### config.mk
export PLATFORM = asap7
export DESIGN_NAME = adc_scan_sequencer_flat
export DESIGN_NICKNAME = d
export VERILOG_FILES = /design/src/rtl/adc_scan_pkg.sv /design/src/rtl/adc_scan_sequencer_if.sv /design/src/rtl/adc_scan_sequencer_next_channel.sv /design/src/rtl/adc_scan_sequencer.sv /design/src/flat_wrapper.sv
export SDC_FILE = /design/constraint.sdc
export NUM_CORES = 1
export LEC_CHECK = 0
export BUFFER_PORTS_ARGS = -buffer_cell BUFx2_ASAP7_75t_R
export CAP_MARGIN = 40
export CORE_UTILIZATION = 45
export CORNER = TC
export CTS_CLUSTER_DIAMETER = 5
export DETAILED_ROUTE_END_ITERATION = 7
export PLACE_DENSITY = 0.67
export SYNTH_ARGS = -nofsm -noshare
export SYNTH_HDL_FRONTEND = slang
export SYNTH_SLANG_ARGS = --single-unit
### constraint.sdc
# times in ps, capacitances in fF
create_clock -name dsp_clkout -period 300 [get_ports dsp_clkout]
set_input_delay 15 -clock dsp_clkout [delete_from_list [all_inputs] [get_ports dsp_clkout]]
set_output_delay 15 -clock dsp_clkout [all_outputs]
set_load 1 [all_outputs]
### src/rtl/adc_scan_pkg.sv
// adc_scan_pkg: shared constants, the sequencer state encoding, and a
// lowest-set-channel helper used by the scan sequencer and its
// next-channel picker.
package adc_scan_pkg;

    localparam int NUM_CH = 4;
    localparam int CH_W   = 2;
    localparam int DATA_W = 16;

    typedef enum logic [2:0] {
        ST_IDLE    = 3'd0,
        ST_SELECT  = 3'd1,
        ST_SETTLE  = 3'd2,
        ST_CONVERT = 3'd3,
        ST_WAIT_HI = 3'd4,
        ST_WAIT_LO = 3'd5,
        ST_OUTPUT  = 3'd6
    } scan_state_t;

    // Lowest enabled channel in a mask; returns 0 for an empty mask.
    function automatic logic [CH_W-1:0] lowest_set_ch(input logic [NUM_CH-1:0] mask);
        logic [CH_W-1:0] ch;
        ch = '0;
        for (int i = NUM_CH - 1; i >= 0; i--) begin
            if (mask[i]) ch = CH_W'(i);
        end
        return ch;
    endfunction

endpackage

### src/rtl/adc_scan_sequencer_if.sv
// adc_scan_sequencer_if: control strobes from the DSP decode, the ADC and
// analog-mux handshake, and the downstream sample valid/ready channel.
interface adc_scan_sequencer_if;
    import adc_scan_pkg::*;

    logic                scan_start;
    logic                scan_abort;
    logic [NUM_CH-1:0]   ch_mask;
    logic                continuous;
    logic                adc_busy;
    logic [DATA_W-1:0]   adc_data;
    logic                samp_ready;
    logic                mux_ctrl;
    logic [CH_W-1:0]     adc_data_choice;
    logic                adc_conv;
    logic [DATA_W-1:0]   samp_data;
    logic [CH_W-1:0]     samp_ch;
    logic                samp_valid;
    logic                scan_busy;
    logic                scan_done;
    logic                conv_err;

    // Environment side: DSP control, ADC model, downstream consumer.
    modport master (
        output scan_start, scan_abort, ch_mask, continuous,
        output adc_busy, adc_data, samp_ready,
        input  mux_ctrl, adc_data_choice, adc_conv,
        input  samp_data, samp_ch, samp_valid,
        input  scan_busy, scan_done, conv_err
    );

    // Sequencer side.
    modport slave (
        input  scan_start, scan_abort, ch_mask, continuous,
        input  adc_busy, adc_data, samp_ready,
        output mux_ctrl, adc_data_choice, adc_conv,
        output samp_data, samp_ch, samp_valid,
        output scan_busy, scan_done, conv_err
    );

endinterface

### src/rtl/adc_scan_sequencer_next_channel.sv
// adc_next_channel: picks the next enabled channel above the current one;
// when none is left it returns the lowest enabled channel and flags a wrap.
module adc_next_channel
    import adc_scan_pkg::*;
(
    input  logic [NUM_CH-1:0] mask_i,
    input  logic [CH_W-1:0]   cur_i,
    output logic [CH_W-1:0]   nxt_o,
    output logic              wrap_o
);

    // Search downward so the closest enabled channel above cur_i wins.
    always_comb begin
        nxt_o  = lowest_set_ch(mask_i);
        wrap_o = 1'b1;
        for (int i = NUM_CH - 1; i >= 0; i--) begin
            if (mask_i[i] && (i > int'(cur_i))) begin
                nxt_o  = CH_W'(i);
                wrap_o = 1'b0;
            end
        end
    end

endmodule

### src/rtl/adc_scan_sequencer.sv
// adc_scan_sequencer: walks the enabled ADC channels, settles the analog
// mux, fires one conversion per channel and hands each result downstream.
// Optional conversion watchdog enabled by defining ADC_SCAN_TIMEOUT_EN.
module adc_scan_sequencer #(
    parameter int unsigned SETTLE_CYCLES  = 64,
    parameter int unsigned TIMEOUT_CYCLES = 1024
) (
    input  logic                 dsp_clkout,
    input  logic                 reset,
    adc_scan_sequencer_if.slave  bus
);
    import adc_scan_pkg::*;

    if (SETTLE_CYCLES < 1 || SETTLE_CYCLES > 65535 ||
        TIMEOUT_CYCLES < 1 || TIMEOUT_CYCLES > 65535) begin : g_param_check
        $error("adc_scan_sequencer: SETTLE_CYCLES/TIMEOUT_CYCLES out of 1..65535");
    end

    scan_state_t         state_q;
    logic [NUM_CH-1:0]   mask_q;
    logic                cont_q;
    logic [CH_W-1:0]     ch_q;
    logic [15:0]         settle_cnt_q;
    logic                mux_ctrl_q;
    logic [CH_W-1:0]     choice_q;
    logic                adc_conv_q;
    logic [DATA_W-1:0]   samp_data_q;
    logic [CH_W-1:0]     samp_ch_q;
    logic                samp_valid_q;
    logic                scan_busy_q;
    logic                scan_done_q;
    logic [CH_W-1:0]     next_ch;
    logic                next_wrap;

`ifdef ADC_SCAN_TIMEOUT_EN
    localparam logic [15:0] WDOG_LAST = 16'(TIMEOUT_CYCLES - 1);
    logic [15:0]         wdog_q;
    logic                conv_err_q;
`endif

    adc_next_channel u_next_channel (
        .mask_i (mask_q),
        .cur_i  (ch_q),
        .nxt_o  (next_ch),
        .wrap_o (next_wrap)
    );

    // Scan FSM: abort wins over everything; the watchdog overrides capture.
    always_ff @(posedge dsp_clkout or posedge reset) begin
        if (reset) begin
            state_q      <= ST_IDLE;
            mask_q       <= '0;
            cont_q       <= 1'b0;
            ch_q         <= '0;
            settle_cnt_q <= '0;
            mux_ctrl_q   <= 1'b0;
            choice_q     <= '0;
            adc_conv_q   <= 1'b0;
            samp_data_q  <= '0;
            samp_ch_q    <= '0;
            samp_valid_q <= 1'b0;
            scan_busy_q  <= 1'b0;
            scan_done_q  <= 1'b0;
`ifdef ADC_SCAN_TIMEOUT_EN
            wdog_q       <= '0;
            conv_err_q   <= 1'b0;
`endif
        end else begin
            adc_conv_q  <= 1'b0;
            scan_done_q <= 1'b0;
            if (bus.scan_abort) begin
                state_q      <= ST_IDLE;
                mux_ctrl_q   <= 1'b0;
                samp_valid_q <= 1'b0;
                scan_busy_q  <= 1'b0;
            end else begin
                unique case (state_q)
                    ST_IDLE: begin
                        if (bus.scan_start && (bus.ch_mask != '0)) begin
                            state_q     <= ST_SELECT;
                            mask_q      <= bus.ch_mask;
                            cont_q      <= bus.continuous;
                            ch_q        <= lowest_set_ch(bus.ch_mask);
                            scan_busy_q <= 1'b1;
`ifdef ADC_SCAN_TIMEOUT_EN
                            conv_err_q  <= 1'b0;
`endif
                        end
                    end
                    ST_SELECT: begin
                        choice_q     <= ch_q;
                        mux_ctrl_q   <= 1'b1;
                        settle_cnt_q <= 16'(SETTLE_CYCLES);
                        state_q      <= ST_SETTLE;
                    end
                    ST_SETTLE: begin
                        if (settle_cnt_q == '0) begin
                            state_q    <= ST_CONVERT;
                            adc_conv_q <= 1'b1;
`ifdef ADC_SCAN_TIMEOUT_EN
                            wdog_q     <= '0;
`endif
                        end else begin
                            settle_cnt_q <= settle_cnt_q - 16'd1;
                        end
                    end
                    ST_CONVERT: begin
                        state_q <= ST_WAIT_HI;
                    end
                    ST_WAIT_HI: begin
                        if (bus.adc_busy) state_q <= ST_WAIT_LO;
                    end
                    ST_WAIT_LO: begin
                        if (!bus.adc_busy) begin
                            samp_data_q  <= bus.adc_data;
                            samp_ch_q    <= ch_q;
                            samp_valid_q <= 1'b1;
                            state_q      <= ST_OUTPUT;
                        end
                    end
                    ST_OUTPUT: begin
                        if (bus.samp_ready) begin
                            samp_valid_q <= 1'b0;
                            ch_q         <= next_ch;
                            if (!next_wrap || cont_q) begin
                                state_q <= ST_SELECT;
                            end else begin
                                state_q     <= ST_IDLE;
                                scan_done_q <= 1'b1;
                                mux_ctrl_q  <= 1'b0;
                                scan_busy_q <= 1'b0;
                            end
                        end
                    end
                    default: begin
                        state_q <= ST_IDLE;
                    end
                endcase
`ifdef ADC_SCAN_TIMEOUT_EN
                if (state_q == ST_CONVERT || state_q == ST_WAIT_HI || state_q == ST_WAIT_LO) begin
                    if (wdog_q == WDOG_LAST) begin
                        state_q      <= ST_IDLE;
                        mux_ctrl_q   <= 1'b0;
                        samp_valid_q <= 1'b0;
                        scan_busy_q  <= 1'b0;
                        conv_err_q   <= 1'b1;
                    end else begin
                        wdog_q <= wdog_q + 16'd1;
                    end
                end
`endif
            end
        end
    end

    assign bus.mux_ctrl        = mux_ctrl_q;
    assign bus.adc_data_choice = choice_q;
    assign bus.adc_conv        = adc_conv_q;
    assign bus.samp_data       = samp_data_q;
    assign bus.samp_ch         = samp_ch_q;
    assign bus.samp_valid      = samp_valid_q;
    assign bus.scan_busy       = scan_busy_q;
    assign bus.scan_done       = scan_done_q;
`ifdef ADC_SCAN_TIMEOUT_EN
    assign bus.conv_err        = conv_err_q;
`else
    assign bus.conv_err        = 1'b0;
`endif

endmodule

### src/flat_wrapper.sv
// flat-port wrapper written by rule: the top's interface ports become plain ports
module adc_scan_sequencer_flat import adc_scan_pkg::*;
#(
    parameter int unsigned SETTLE_CYCLES  = 64,
    parameter int unsigned TIMEOUT_CYCLES = 1024
)
  (dsp_clkout, reset, bus_scan_start, bus_scan_abort, bus_ch_mask, bus_continuous, bus_adc_busy, bus_adc_data, bus_samp_ready, bus_mux_ctrl, bus_adc_data_choice, bus_adc_conv, bus_samp_data, bus_samp_ch, bus_samp_valid, bus_scan_busy, bus_scan_done, bus_conv_err);
  adc_scan_sequencer_if bus_i ();
  input  logic dsp_clkout;
  input  logic reset;
  input wire logic [$bits(bus_i.scan_start)-1:0] bus_scan_start;
  input wire logic [$bits(bus_i.scan_abort)-1:0] bus_scan_abort;
  input wire logic [$bits(bus_i.ch_mask)-1:0] bus_ch_mask;
  input wire logic [$bits(bus_i.continuous)-1:0] bus_continuous;
  input wire logic [$bits(bus_i.adc_busy)-1:0] bus_adc_busy;
  input wire logic [$bits(bus_i.adc_data)-1:0] bus_adc_data;
  input wire logic [$bits(bus_i.samp_ready)-1:0] bus_samp_ready;
  output wire logic [$bits(bus_i.mux_ctrl)-1:0] bus_mux_ctrl;
  output wire logic [$bits(bus_i.adc_data_choice)-1:0] bus_adc_data_choice;
  output wire logic [$bits(bus_i.adc_conv)-1:0] bus_adc_conv;
  output wire logic [$bits(bus_i.samp_data)-1:0] bus_samp_data;
  output wire logic [$bits(bus_i.samp_ch)-1:0] bus_samp_ch;
  output wire logic [$bits(bus_i.samp_valid)-1:0] bus_samp_valid;
  output wire logic [$bits(bus_i.scan_busy)-1:0] bus_scan_busy;
  output wire logic [$bits(bus_i.scan_done)-1:0] bus_scan_done;
  output wire logic [$bits(bus_i.conv_err)-1:0] bus_conv_err;
  assign bus_i.scan_start = bus_scan_start;
  assign bus_i.scan_abort = bus_scan_abort;
  assign bus_i.ch_mask = bus_ch_mask;
  assign bus_i.continuous = bus_continuous;
  assign bus_i.adc_busy = bus_adc_busy;
  assign bus_i.adc_data = bus_adc_data;
  assign bus_i.samp_ready = bus_samp_ready;
  assign bus_mux_ctrl = bus_i.mux_ctrl;
  assign bus_adc_data_choice = bus_i.adc_data_choice;
  assign bus_adc_conv = bus_i.adc_conv;
  assign bus_samp_data = bus_i.samp_data;
  assign bus_samp_ch = bus_i.samp_ch;
  assign bus_samp_valid = bus_i.samp_valid;
  assign bus_scan_busy = bus_i.scan_busy;
  assign bus_scan_done = bus_i.scan_done;
  assign bus_conv_err = bus_i.conv_err;
  adc_scan_sequencer #(.SETTLE_CYCLES(SETTLE_CYCLES), .TIMEOUT_CYCLES(TIMEOUT_CYCLES)) u_core (.dsp_clkout(dsp_clkout), .reset(reset), .bus(bus_i));
endmodule
---- After elaboration in Yosys (flattened, before gate mapping) ----
Cells that the tools add are included.
storage, ports and cells
  register bits after elaboration ......... 51
  input bits .............................. 27
  output and inout port bits .............. 26
cells by class
  $add $sub $neg .......................... 1
  $lt $le $gt $ge ......................... 3
  equal/unequal tests ..................... 15
  mux-type cells .......................... 45
  bitwise gates (word level) .............. 2
  reduce and logical (&&, ||, !) cells .... 23
operators by type and width
  kind                                                                     count
  16-bit one-hot mux with 2 select lines                                   1
  2-bit two-way mux                                                        13
  3-bit one-hot mux with 7 select lines                                    1
  1-bit two-way mux                                                        19
  3-bit two-way mux                                                        6
  16-bit logical NOT                                                       1
  16-bit two-way mux                                                       1
  16-bit by 1-bit subtractor with 16-bit output, second input constant     1
  3-bit AND reduction                                                      5
  3-bit inequality test, second input constant                             4
  3-bit == test, second input constant                                     3
  3-bit nonzero test                                                       3
  4-bit AND reduction                                                      2
  3-bit by 2-bit == test with 1-bit output, second input constant          2
  3-bit by 2-bit inequality test with 1-bit output, second input constant  2
  1-bit one-hot mux with 2 select lines                                    3
  5-bit AND reduction                                                      1
  2-bit > comparator, first input constant                                 2
  1-bit logical AND                                                        4
  2-bit inequality test, second input constant                             2
  2-bit one-hot mux with 2 select lines                                    1
  2-bit nonzero test                                                       2
  4-bit nonzero test                                                       1
  3-bit by 1-bit == test with 1-bit output, second input constant          1
  7 further kinds                                                          8

---- Depth between registers and ports, before layout ----
Gate-level depths: netlist of run 1.
  depth after elaboration ................. 11
  mapped depth ............................ 8

---- Modules after synthesis ----
From an unflattened synthesis of run 1, not the netlist that was laid out.
unflattened totals
  cell total of the unflattened synthesis .. 305
  area total of the unflattened synthesis .. 41.261 µm²
by module, submodules not included
  module              times used  cells each  area an instance (µm²)  seq. area each (µm²)
  adc_scan_sequencer  1           290         39.847                  19.333
  adc_next_channel    1           15          1.414                   0.000

---- Worst setup path after synthesis of run 1 ----
OpenSTA, ideal clock, no wires.
  path type ............................... reg-to-reg
  from .................................... reg u_core.state_q[0]
  to ...................................... reg u_core.samp_data_q[10] (netlist: u_core.bus.samp_data[10])
  data arrival time ....................... 254.6 ps
  required time ........................... 281.2 ps
  setup slack ............................. 26.5 ps
  stages on the path, launching flop included .. 8
  clock period less this slack ............ 273.5 ps
  cell sequence ........................... DFFASRHQNx1 > INVx2 > NAND2x1 > OR4x1 > BUFx3 > BUFx2 > NAND2x1 > OA21x2
between the ends
  word-level cells in the longest chain between the ends .. 2
RTL lines
  item                                  RTL line                   RTL
  from (decl)                           adc_scan_sequencer.sv:19   scan_state_t state_q;
  from (signal assigned)                adc_scan_sequencer.sv:51   state_q <= ST_IDLE;
  from (signal assigned)                adc_scan_sequencer.sv:72   state_q <= ST_IDLE;
  from (signal assigned)                adc_scan_sequencer.sv:80   state_q <= ST_SELECT;
  3-bit == test                         adc_scan_sequencer.sv:77   unique case (state_q)
  3-bit AND reduction (no source line)  --
  to (signal assigned)                  adc_scan_sequencer.sv:115  samp_data_q <= bus.adc_data;
  to (decl)                             adc_scan_sequencer.sv:27   logic [DATA_W-1:0] samp_data_q;
Every way passes these cells.
A chain may end at the register's enable or synchronous reset.

---- Worst setup path in the final report of run 1 ----
  from .................................... reg u_core.state_q[1]
  to ...................................... reg u_core.settle_cnt_q[6]
between the ends
  word-level cells in the longest chain between the ends .. 3
  elaborated cells between the ends (all ways) .. 6
  those cells by class .................... eq/ne: 3; mux: 1; reduce/logical: 2
RTL lines
  item                                                                                                  RTL line                   RTL
  3-bit by 2-bit == test with 1-bit output or 3-bit by 1-bit == test with 1-bit output (tied branches)  adc_scan_sequencer.sv:77
  2-bit inequality test (no source line) or 2-bit nonzero test (tied branches)                          --
  3-bit AND reduction (no source line)                                                                  --
  to (signal assigned)                                                                                  adc_scan_sequencer.sv:93   settle_cnt_q <= 16'(SETTLE_CYCLES);
  to (signal assigned)                                                                                  adc_scan_sequencer.sv:104  settle_cnt_q <= settle_cnt_q - 16'd1;
  to (decl)                                                                                             adc_scan_sequencer.sv:23   logic [15:0] settle_cnt_q;
Parallel ways exist; a longest one is shown, timed or not.

==> summary.txt, run 1 <==
Logic synthesis
  – Top post-synthesis cells by count: DFFASRHQNx1 (51), INVx1 (45), NAND2x1 (37), OA21x2 (37)
  – Top-area cell type share of the netlist area: 45.85%
  – YS warnings: 1
  – Async SR Flop Fraction: 100.0%
  – Synth unique cells: 42
  – Ranking of synthesized cells by area: DFFASRHQNx1 (46%), OA21x2 (9.0%), NAND2x1 (7.7%)
  – Mapped cell area: 42.17 um^2
  – Predominant post-synthesis flop cell: DFFASRHQNx1
  – Register area share after synthesis: 45.85%
  – Synth area leader: DFFASRHQNx1
  – Cells after synthesis: 300
  – Avg Inst Size Synth: 0.1406 um^2
  – Yosys reg bits: 51
  – Most numerous cell in the Yosys netlist: DFFASRHQNx1

Die
  – Die Ht: 11.68 um
  – I/O pins: 53
  – Rows: 35
  – DIE AREA: 136.4 um^2
  – Starting Density: 46.42%
  – Die Wd: 11.68 um
  – Core area: 90.83 um^2

Worst setup path
  – Critical path fanouts, max: 10
  – WP data arrival: 325 ps
  – RR Endpoint: u_core.settle_cnt_q[6]
  – CP endpoint kind: flop
  – R2R depth: 5
  – CP top delay family: flip-flops
  – Critical-path cell list: INVx2 > OR4x1 > OA21x2 > OR3x1 > OAI21x1
  – Reg2Reg Setup Slack: 15 ps
  – Max incr delay on CP: 102 ps
  – Crit path max-delay cell type: DFFASRHQNx1
  – Required time worst endpoint: 339 ps
  – RR Startpoint: u_core.state_q[1]
  – CP startpoint kind: flop
  – Worst path bufs/invs: 1
  – Critical path type: flop to flop

Cells and area
  – Fillers: 478
  – FF/Latch Area: 19.33 um^2
  – Multi-input gate area in the final layout: 19.27 um^2
  – Diode count: 0
  – Final instance area: 54.38 um^2
  – Core Util, Final: 59.87%
  – Fin nets: 484
  – Area Growth Syn to Fin: 28.98%
  – Share of cells above drive strength 1: 42.79%
  – Non-Filler Instances: 528

Route
  – DRT iter0 DRCs: 123
  – Vias: 3268
  – Routed M3 length: 381 um
  – WL M2: 338 um
  – Final wirelength: 815 um
  – Remaining DRCs: 0
  – M4 wire length: 78 um
  – Vias per inst: 6.189
  – Wire length per cell: 1.544 um
  – Drt pass-1 iters: 2
  – Post-DRT Antenna Nets: 0

Place
  – Detailed placement HPWL: 587.2 um
  – Post-DP Area: 49.92 um^2
  – GPL Wtd Cong: 0.4926
  – Setup slack at placement: 19.95 ps
  – IO buf count: 51
  – Post-Place Cells: 469

STA
  – Final worst slack: 14.60 ps
  – Sum Neg Setup Slack: 0 ps
  – Final Max Slew Viols: 0
  – Worst slew pin tran: 218.4 ps
  – Slew HR: 31.76%
  – Period utilization: 95.13%
  – Setup violators final: 0
  – Unrepaired setup endpoints after global routing: no
  – Final Hold Viols: 1
  – Max Clock Freq: 3.504 GHz
  – Clk_skew: 6.090 ps
  – Worst Hold Margin: -0.05595 ps
  – Tmin final: 285.4 ps

Power and ir drop
  – Leakage: 39.76 nW
  – Total power: 0.8097 mW
  – Pwr dens: 14890 mW/mm^2
  – Maximum VDD drop: 4474 uV

Hold path
  – Worst Hold Class: input pin to async pin

Clock network
  – CTS tree: done
  – CTS max path bufs: 2
  – CTS sink cnt: 51
  – Post-CTS Hold Fix Bufs: 43
  – Clock insertion delay at the later pin of the skew report: 58 ps
  – Post-CTS repair timing setup buffer count: 0
  – Root Driver: BUFx2
  – Clk slew on worst S/H paths: 49 ps
  – CTS-repair resized insts: 0
  – Total CTS buffers: 5
  – H-tree Lvls: 2

Outcome
  – Status: complete, but fails checks
  – Failing checks: negative hold slack

Global routing
  – Gr usage total: 7.438%
  – Total grt overflow: 0
  – Largest net degree at the start of global routing: 52
  – Number of global-route vias before repair: 2878
  – First-pass GRT wire length: 1.350 mm

Flow run
  – Max-cap viol count: 0
## metal layers
layer | global-route usage (%) | share of wire (%)
M2 | 18.70 | 41
M5 | 1.316 | 1.8
M4 | 2.187 | 9.6
M7 | 0 | 0
M6 | 0 | 0
M3 | 14.19 | 47
## logic make-up (layout without fill, tap and decap cells)
logic type             count (synthesis)  count (layout)  synth area share [%]
AND/OR/NAND/NOR                      100             100                 23.62
AO/OA/AOI/OAI                         85              85                 22.10
other                                  2              52                0.2075
flip-flops                            51              51                 45.85
buffers and inverters                 62             170                 8.230
## state kept, by name, indices dropped and copies added, names as in the netlist
register / cells
u_core.bus.scan_busy: 1
u_core.bus.mux_ctrl: 1
u_core.bus.samp_ch: 2
u_core.ch_q: 2
u_core.settle_cnt_q: 16
u_core.bus.samp_data: 16
u_core.mask_q: 4
u_core.bus.adc_conv: 1
u_core.cont_q: 1
u_core.bus.scan_done: 1
u_core.state_q: 3
u_core.bus.samp_valid: 1
u_core.bus.adc_data_choice: 2
## layout make-up
type                            count  area share (%)
Tap cell                           70           3.753
Clock inverter                      2          0.3217
Sequential cell                    51           35.55
Multi-Input combinational cell    185           35.44
Clock buffer                        6           1.046
Timing Repair Buffer              114           15.71
Tie cell                           52           4.182
Inverter                           48           3.995
## worst max-delay path by stage
stage | cells past startpoint | start | endpoint
2_1_floorplan | 7 | u_core.state_q[0] | u_core.bus.samp_data[10]
6_report | 5 | u_core.state_q[1] | u_core.settle_cnt_q[6]
4_1_cts | 5 | u_core.state_q[1] | u_core.settle_cnt_q[6]
5_1_grt | 5 | u_core.state_q[1] | u_core.settle_cnt_q[6]
3_3_place_gp | 5 | u_core.state_q[1] | u_core.settle_cnt_q[6]
3_5_place_dp | 5 | u_core.state_q[1] | u_core.settle_cnt_q[6]
## cell usage in the layout (no fill, tap or decap), drive strengths merged
cell / count
BUF: 120
DFFASRHQN: 51
TIEHI: 51
INV: 50
NAND2: 37
OA21: 37
AO21: 18
AND3: 17
AND4: 12
OAI21: 10
OR3: 7
NOR2: 7
AND2: 6
AOI21: 5
OR4: 5
AND5: 4
OA211: 3
AO32: 3
NAND3: 2
AO22: 2
OR2: 2
AO221: 2
OA22: 1
OA222: 1
OA31: 1
OAI22: 1
AOI211: 1
NOR3: 1
TIELO: 1
## report_power, final
part / total (mW) / internal (mW) / switching, mW
combinational: 0.390 / 0.204 / 0.186
clock: 0.101 / 0.0348 / 0.0665
sequential: 0.318 / 0.258 / 0.0603
total: 0.810 / 0.497 / 0.313
Note: power is estimated with default switching activity, not from simulation.
==> inputs of run 2 (changes only) <==
- CORE_ASPECT_RATIO: not set -> 0.9
- CORE_UTILIZATION: 45 -> 57
- PLACE_DENSITY: 0.67 -> 0.82
==> summary.txt, run 2 (synthesis results as in run 1) <==
Flow run
  – Max-cap viol count: 0

STA
  – Tmin final: 280.5 ps
  – Worst slew pin tran: 213.5 ps
  – Sum Neg Setup Slack: 0 ps
  – Worst Hold Margin: 1.093 ps
  – Max Clock Freq: 3.565 GHz
  – Final Hold Viols: 0
  – Unrepaired setup endpoints after global routing: no
  – Slew HR: 33.29%
  – Clk_skew: 7.170 ps
  – Final worst slack: 19.47 ps
  – Final Max Slew Viols: 0
  – Setup violators final: 0
  – Period utilization: 93.51%

Die
  – Die Wd: 11.07 um
  – Starting Density: 59.71%
  – Core area: 70.61 um^2
  – DIE AREA: 112.4 um^2
  – Die Ht: 10.16 um
  – Rows: 29
  – I/O pins: 53

Route
  – Vias per inst: 6.512
  – Vias: 3308
  – Drt pass-1 iters: 3
  – Remaining DRCs: 0
  – Post-DRT Antenna Nets: 0
  – DRT iter0 DRCs: 93
  – Wire length per cell: 1.618 um
  – Final wirelength: 822 um

Worst setup path
  – Critical path fanouts, max: 9
  – Critical-path cell list: AND3x2 > AND5x2 > OR2x6 > AND3x1 > AO21x2
  – WP data arrival: 321 ps
  – CP top delay family: simple AND/OR/NAND/NOR gates
  – Critical path type: flop to flop
  – Max incr delay on CP: 84 ps
  – CP endpoint kind: flop
  – RR Startpoint: u_core.settle_cnt_q[4]
  – Required time worst endpoint: 341 ps
  – Reg2Reg Setup Slack: 19 ps
  – Worst path bufs/invs: 0
  – CP startpoint kind: flop
  – RR Endpoint: u_core.state_q[0]
  – R2R depth: 5
  – Crit path max-delay cell type: DFFASRHQNx1

Clock network
  – Clock insertion delay at the later pin of the skew report: 58 ps
  – CTS max path bufs: 2
  – CTS sink cnt: 51
  – H-tree Lvls: 2
  – Total CTS buffers: 5
  – Root Driver: BUFx2
  – CTS tree: done
  – Clk slew on worst S/H paths: 47 ps
  – CTS-repair resized insts: 0
  – Post-CTS repair timing setup buffer count: 0
  – Post-CTS Hold Fix Bufs: 43

Outcome
  – Status: complete, no violations

Hold path
  – Worst Hold Class: input pin to async pin

Cells and area
  – Share of cells above drive strength 1: 41.78%
  – Area Growth Syn to Fin: 26.38%
  – Most frequent cells in the layout: BUFx2 (100), DFFASRHQNx1 (51), TIEHIx1 (51), INVx1 (44)
  – Diode count: 0
  – Most common cell after layout, fill and taps aside: BUFx2
  – Fillers: 361
  – Fin nets: 476
  – Final instance area: 53.29 um^2

Place
  – IO buf count: 51
  – Post-DP Area: 49.57 um^2
  – Detailed placement HPWL: 563.6 um
  – Setup slack at placement: 30.39 ps
  – GPL Wtd Cong: 0.5595

Global routing
  – Largest net degree at the start of global routing: 52
  – First-pass GRT wire length: 1.343 mm
  – Total grt overflow: 0
  – Number of global-route vias before repair: 2963
  – Gr usage total: 9.062%

Power and ir drop
  – Leakage: 38.92 nW
  – Maximum VDD drop: 4095 uV
  – Pwr dens: 14940 mW/mm^2
run 2: cell types whose count changed in the layout (fill, tap and decap cells not counted), sizes merged:
| cell | previous run | this run |
|---|---|---|
| BUF | 120 | 112 |
run 2: power breakdown:
group          switching [mW]  leakage [nW]  internal (mW)
clock network          0.0622         0.563         0.0232
registers              0.0597          8.92          0.258
logic                   0.190          29.4          0.203
total                   0.312          38.9          0.484
run 2: area by class of cell:
| cell class | instances | area [um^2] | share of cell area (%) |
|---|---|---|---|
| clock buffer | 6 | 0.4374 | 0.8208 |
| clock inverter | 2 | 0.1458 | 0.2736 |
| inverter | 48 | 2.172 | 4.077 |
| multi-input combinational | 185 | 19.27 | 36.17 |
| sequential | 51 | 19.33 | 36.28 |
| tap | 58 | 1.691 | 3.174 |
| tie | 52 | 2.274 | 4.268 |
| timing repair buffer | 106 | 7.961 | 14.94 |
run 2: worst max path at each step:
stage,endpoint,startpoint,depth (start not counted)
floorplan,u_core.bus.samp_data[10],u_core.state_q[0],7
global placement,u_core.settle_cnt_q[6],u_core.settle_cnt_q[3],5
detailed placement,u_core.settle_cnt_q[6],u_core.settle_cnt_q[3],5
CTS,u_core.state_q[0],u_core.settle_cnt_q[4],5
global route,u_core.state_q[0],u_core.settle_cnt_q[4],5
finish,u_core.state_q[0],u_core.settle_cnt_q[4],5
run 2: metrics by stage:
stage	util [%]	power, mW	std cells
finish	75.47	0.7961	508
floorplan	-	0.6317	350
global route	75.47	0.8235	508
CTS	75.47	0.7939	508
global placement	70.20	0.6966	457
detailed placement	70.20	0.7022	457
run 2: routing by layer:
metal / track usage, % / vias to the layer above / wire length [um]
M1: - / 1261 / -
M2: 21.48 / 1793 / 304
M3: 18.45 / 231 / 408
M4: 1.894 / 23 / 87
M5: 2.379 / 0 / 21
M6: 0 / 0 / 0
M7: 0 / - / 0
==> inputs of run 3 (changes only) <==
- ABC_AREA: not set -> 1
- CORE_UTILIZATION: 57 -> 58
==> summary.txt, run 3 <==
Cells and area
  – Diode count: 0
  – Most frequent cells in the layout: BUFx2 (110), INVx1 (57), DFFASRHQNx1 (51), TIEHIx1 (51), NOR2x1 (45)
  – Area Growth Syn to Fin: 30.44%
  – Fillers: 344
  – Final instance area: 58.67 um^2
  – Fin nets: 546
  – Share of cells above drive strength 1: 33.46%
  – Most common cell after layout, fill and taps aside: BUFx2
  – Core Util, Final: 78.44%

Worst setup path
  – RR Startpoint: u_core.state_q[2]
  – Required time worst endpoint: 361 ps
  – Critical path type: flop to flop
  – CP endpoint kind: flop
  – Critical path fanouts, max: 37
  – R2R depth: 8
  – RR Endpoint: u_core.bus.samp_data[7]
  – Reg2Reg Setup Slack: 9 ps
  – WP data arrival: 353 ps
  – CP startpoint kind: flop

Flow run
  – Max-cap viol count: 0

Die
  – DIE AREA: 116.8 um^2
  – Die Wd: 11.28 um
  – I/O pins: 53
  – Core area: 74.80 um^2
  – Die Ht: 10.35 um
  – Rows: 30
  – Starting Density: 60.14%

Logic synthesis
  – Most numerous cell in the Yosys netlist: INVx1
  – Top post-synthesis cells by count: INVx1 (59), DFFASRHQNx1 (51), NAND2x1 (47)
  – Async SR Flop Fraction: 100.0%
  – Predominant post-synthesis flop cell: DFFASRHQNx1
  – Cells after synthesis: 343
  – Register area share after synthesis: 42.98%
  – Mapped cell area: 44.98 um^2
  – YS warnings: 1
  – Top-area cell type share of the netlist area: 42.98%
  – Ranking of synthesized cells by area: DFFASRHQNx1 (43%), NAND2x1 (9.1%), NOR2x1 (8.8%)
  – Avg Inst Size Synth: 0.1311 um^2
  – Synth area leader: DFFASRHQNx1
  – Yosys reg bits: 51
  – Synth unique cells: 28

Clock network
  – Root Driver: BUFx2
  – Clock insertion delay at the later pin of the skew report: 59 ps
  – CTS max path bufs: 2
  – Clk slew on worst S/H paths: 46 ps
  – H-tree Lvls: 2
  – CTS tree: done
  – Total CTS buffers: 5
  – CTS sink cnt: 51

STA
  – Setup violators final: 0
  – Clk_skew: 7.015 ps
  – Worst slew pin tran: 231.8 ps
  – Tmin final: 291.3 ps
  – Final Hold Viols: 0
  – Sum Neg Setup Slack: 0 ps
  – Max Clock Freq: 3.433 GHz
  – Period utilization: 97.09%
  – Final Max Slew Viols: 0
  – Slew HR: 27.57%

Route
  – DRT iter0 DRCs: 66
  – Drt pass-1 iters: 4
  – Post-DRT Antenna Nets: 0
  – Wire length per cell: 1.493 um
  – Vias: 3418
  – Final wirelength: 866 um
  – Remaining DRCs: 0
  – Vias per inst: 5.893

Place
  – Post-DP Area: 53.54 um^2
  – IO buf count: 51
  – Detailed placement HPWL: 591.2 um
  – GPL Wtd Cong: 0.5182

Power and ir drop
  – Maximum VDD drop: 6241 uV
  – Leakage: 42.27 nW
  – Pwr dens: 21750 mW/mm^2

Global routing
  – Gr usage total: 9.224%
  – Largest net degree at the start of global routing: 52
  – Number of global-route vias before repair: 3222
  – Total grt overflow: 0
  – First-pass GRT wire length: 1.421 mm

Hold path
  – Worst Hold Class: input pin to async pin

Outcome
  – Status: complete, no violations
## run 3: area by class of cell
type	count	area [um^2]	area share (%)
multi-input combinational	221	22.18	37.80
inverter	61	2.726	4.647
clock buffer	5	0.3645	0.6213
sequential	51	19.33	32.95
timing repair buffer	127	9.812	16.72
clock inverter	3	0.2333	0.3976
tap	60	1.750	2.982
tie	52	2.274	3.877
## run 3: power by group
part / internal [mW] / total (mW) / switching (mW)
combinational: 0.338 / 0.797 / 0.459
clock: 0.0217 / 0.0879 / 0.0662
sequential: 0.314 / 0.391 / 0.0770
total: 0.673 / 1.28 / 0.603
## run 3: through the flow
stage          cells  hold WS, ps  power, mW  worst slack, ps
5_1_grt          580       0.4571      1.328           -2.628
3_3_place_gp     512        39.69      1.137            21.12
2_1_floorplan    393        18.34      1.006           -14.26
6_report         580       0.9748      1.276            8.742
3_5_place_dp     512        39.92      1.150            13.51
4_1_cts          572       0.1002      1.252            6.592
## run 3: layer usage
metal	routed length [um]	global-route usage (%)	up-vias	part of all wire, %
M1	-	-	1369	-
M2	306	21.02	1811	35
M3	445	19.39	208	51
M4	92	2.456	28	11
M5	22	1.984	2	2.5
M6	0	0	0	0
M7	0	0	-	0
## run 3: repair_timing
action                     4_1_cts  5_1_grt
hold buffers                    52        2
setup endpoints to repair        0        7
setup buffers                    0        6
resized for setup                0        2
hold endpoints to repair        27        2
## run 3: worst max-delay path, cell delays in order, from the launching register on
cell	delay [ps]
DFFASRHQNx1	79
INVx1	30
AND3x1	40
INVx1	22
NOR2x2	13
BUFx6f	36
NOR2x1	21
AO21x1	26
BUFx2	20
## run 3: logic make-up (layout without fill, tap and decap cells)
kind of cell    Yosys count  after routing  share of synthesized area [%]
xor+xnor                  1              1                         0.3566
simple gates            133            133                          28.59
other cells               2             52                         0.1945
compound gates           87             87                          19.97
buf+inv                  69            196                          7.909
flops                    51             51                          42.98
## run 3: how the worst max path moves through the flow
| stage | startpoint | endpoint | slack, ps | cells past startpoint |
|---|---|---|---|---|
| 6_report | u_core.state_q[2] | u_core.bus.samp_data[7] | 9 | 8 |
| 5_1_grt | u_core.state_q[2] | u_core.bus.samp_data[7] | -3 | 8 |
| 4_1_cts | u_core.state_q[0] | u_core.bus.samp_data[7] | 7 | 7 |
| 3_5_place_dp | u_core.settle_cnt_q[5] | u_core.settle_cnt_q[10] | 14 | 8 |
| 3_3_place_gp | u_core.settle_cnt_q[13] | u_core.settle_cnt_q[10] | 21 | 8 |
| 2_1_floorplan | u_core.settle_cnt_q[0] | u_core.settle_cnt_q[1] | -14 | 8 |
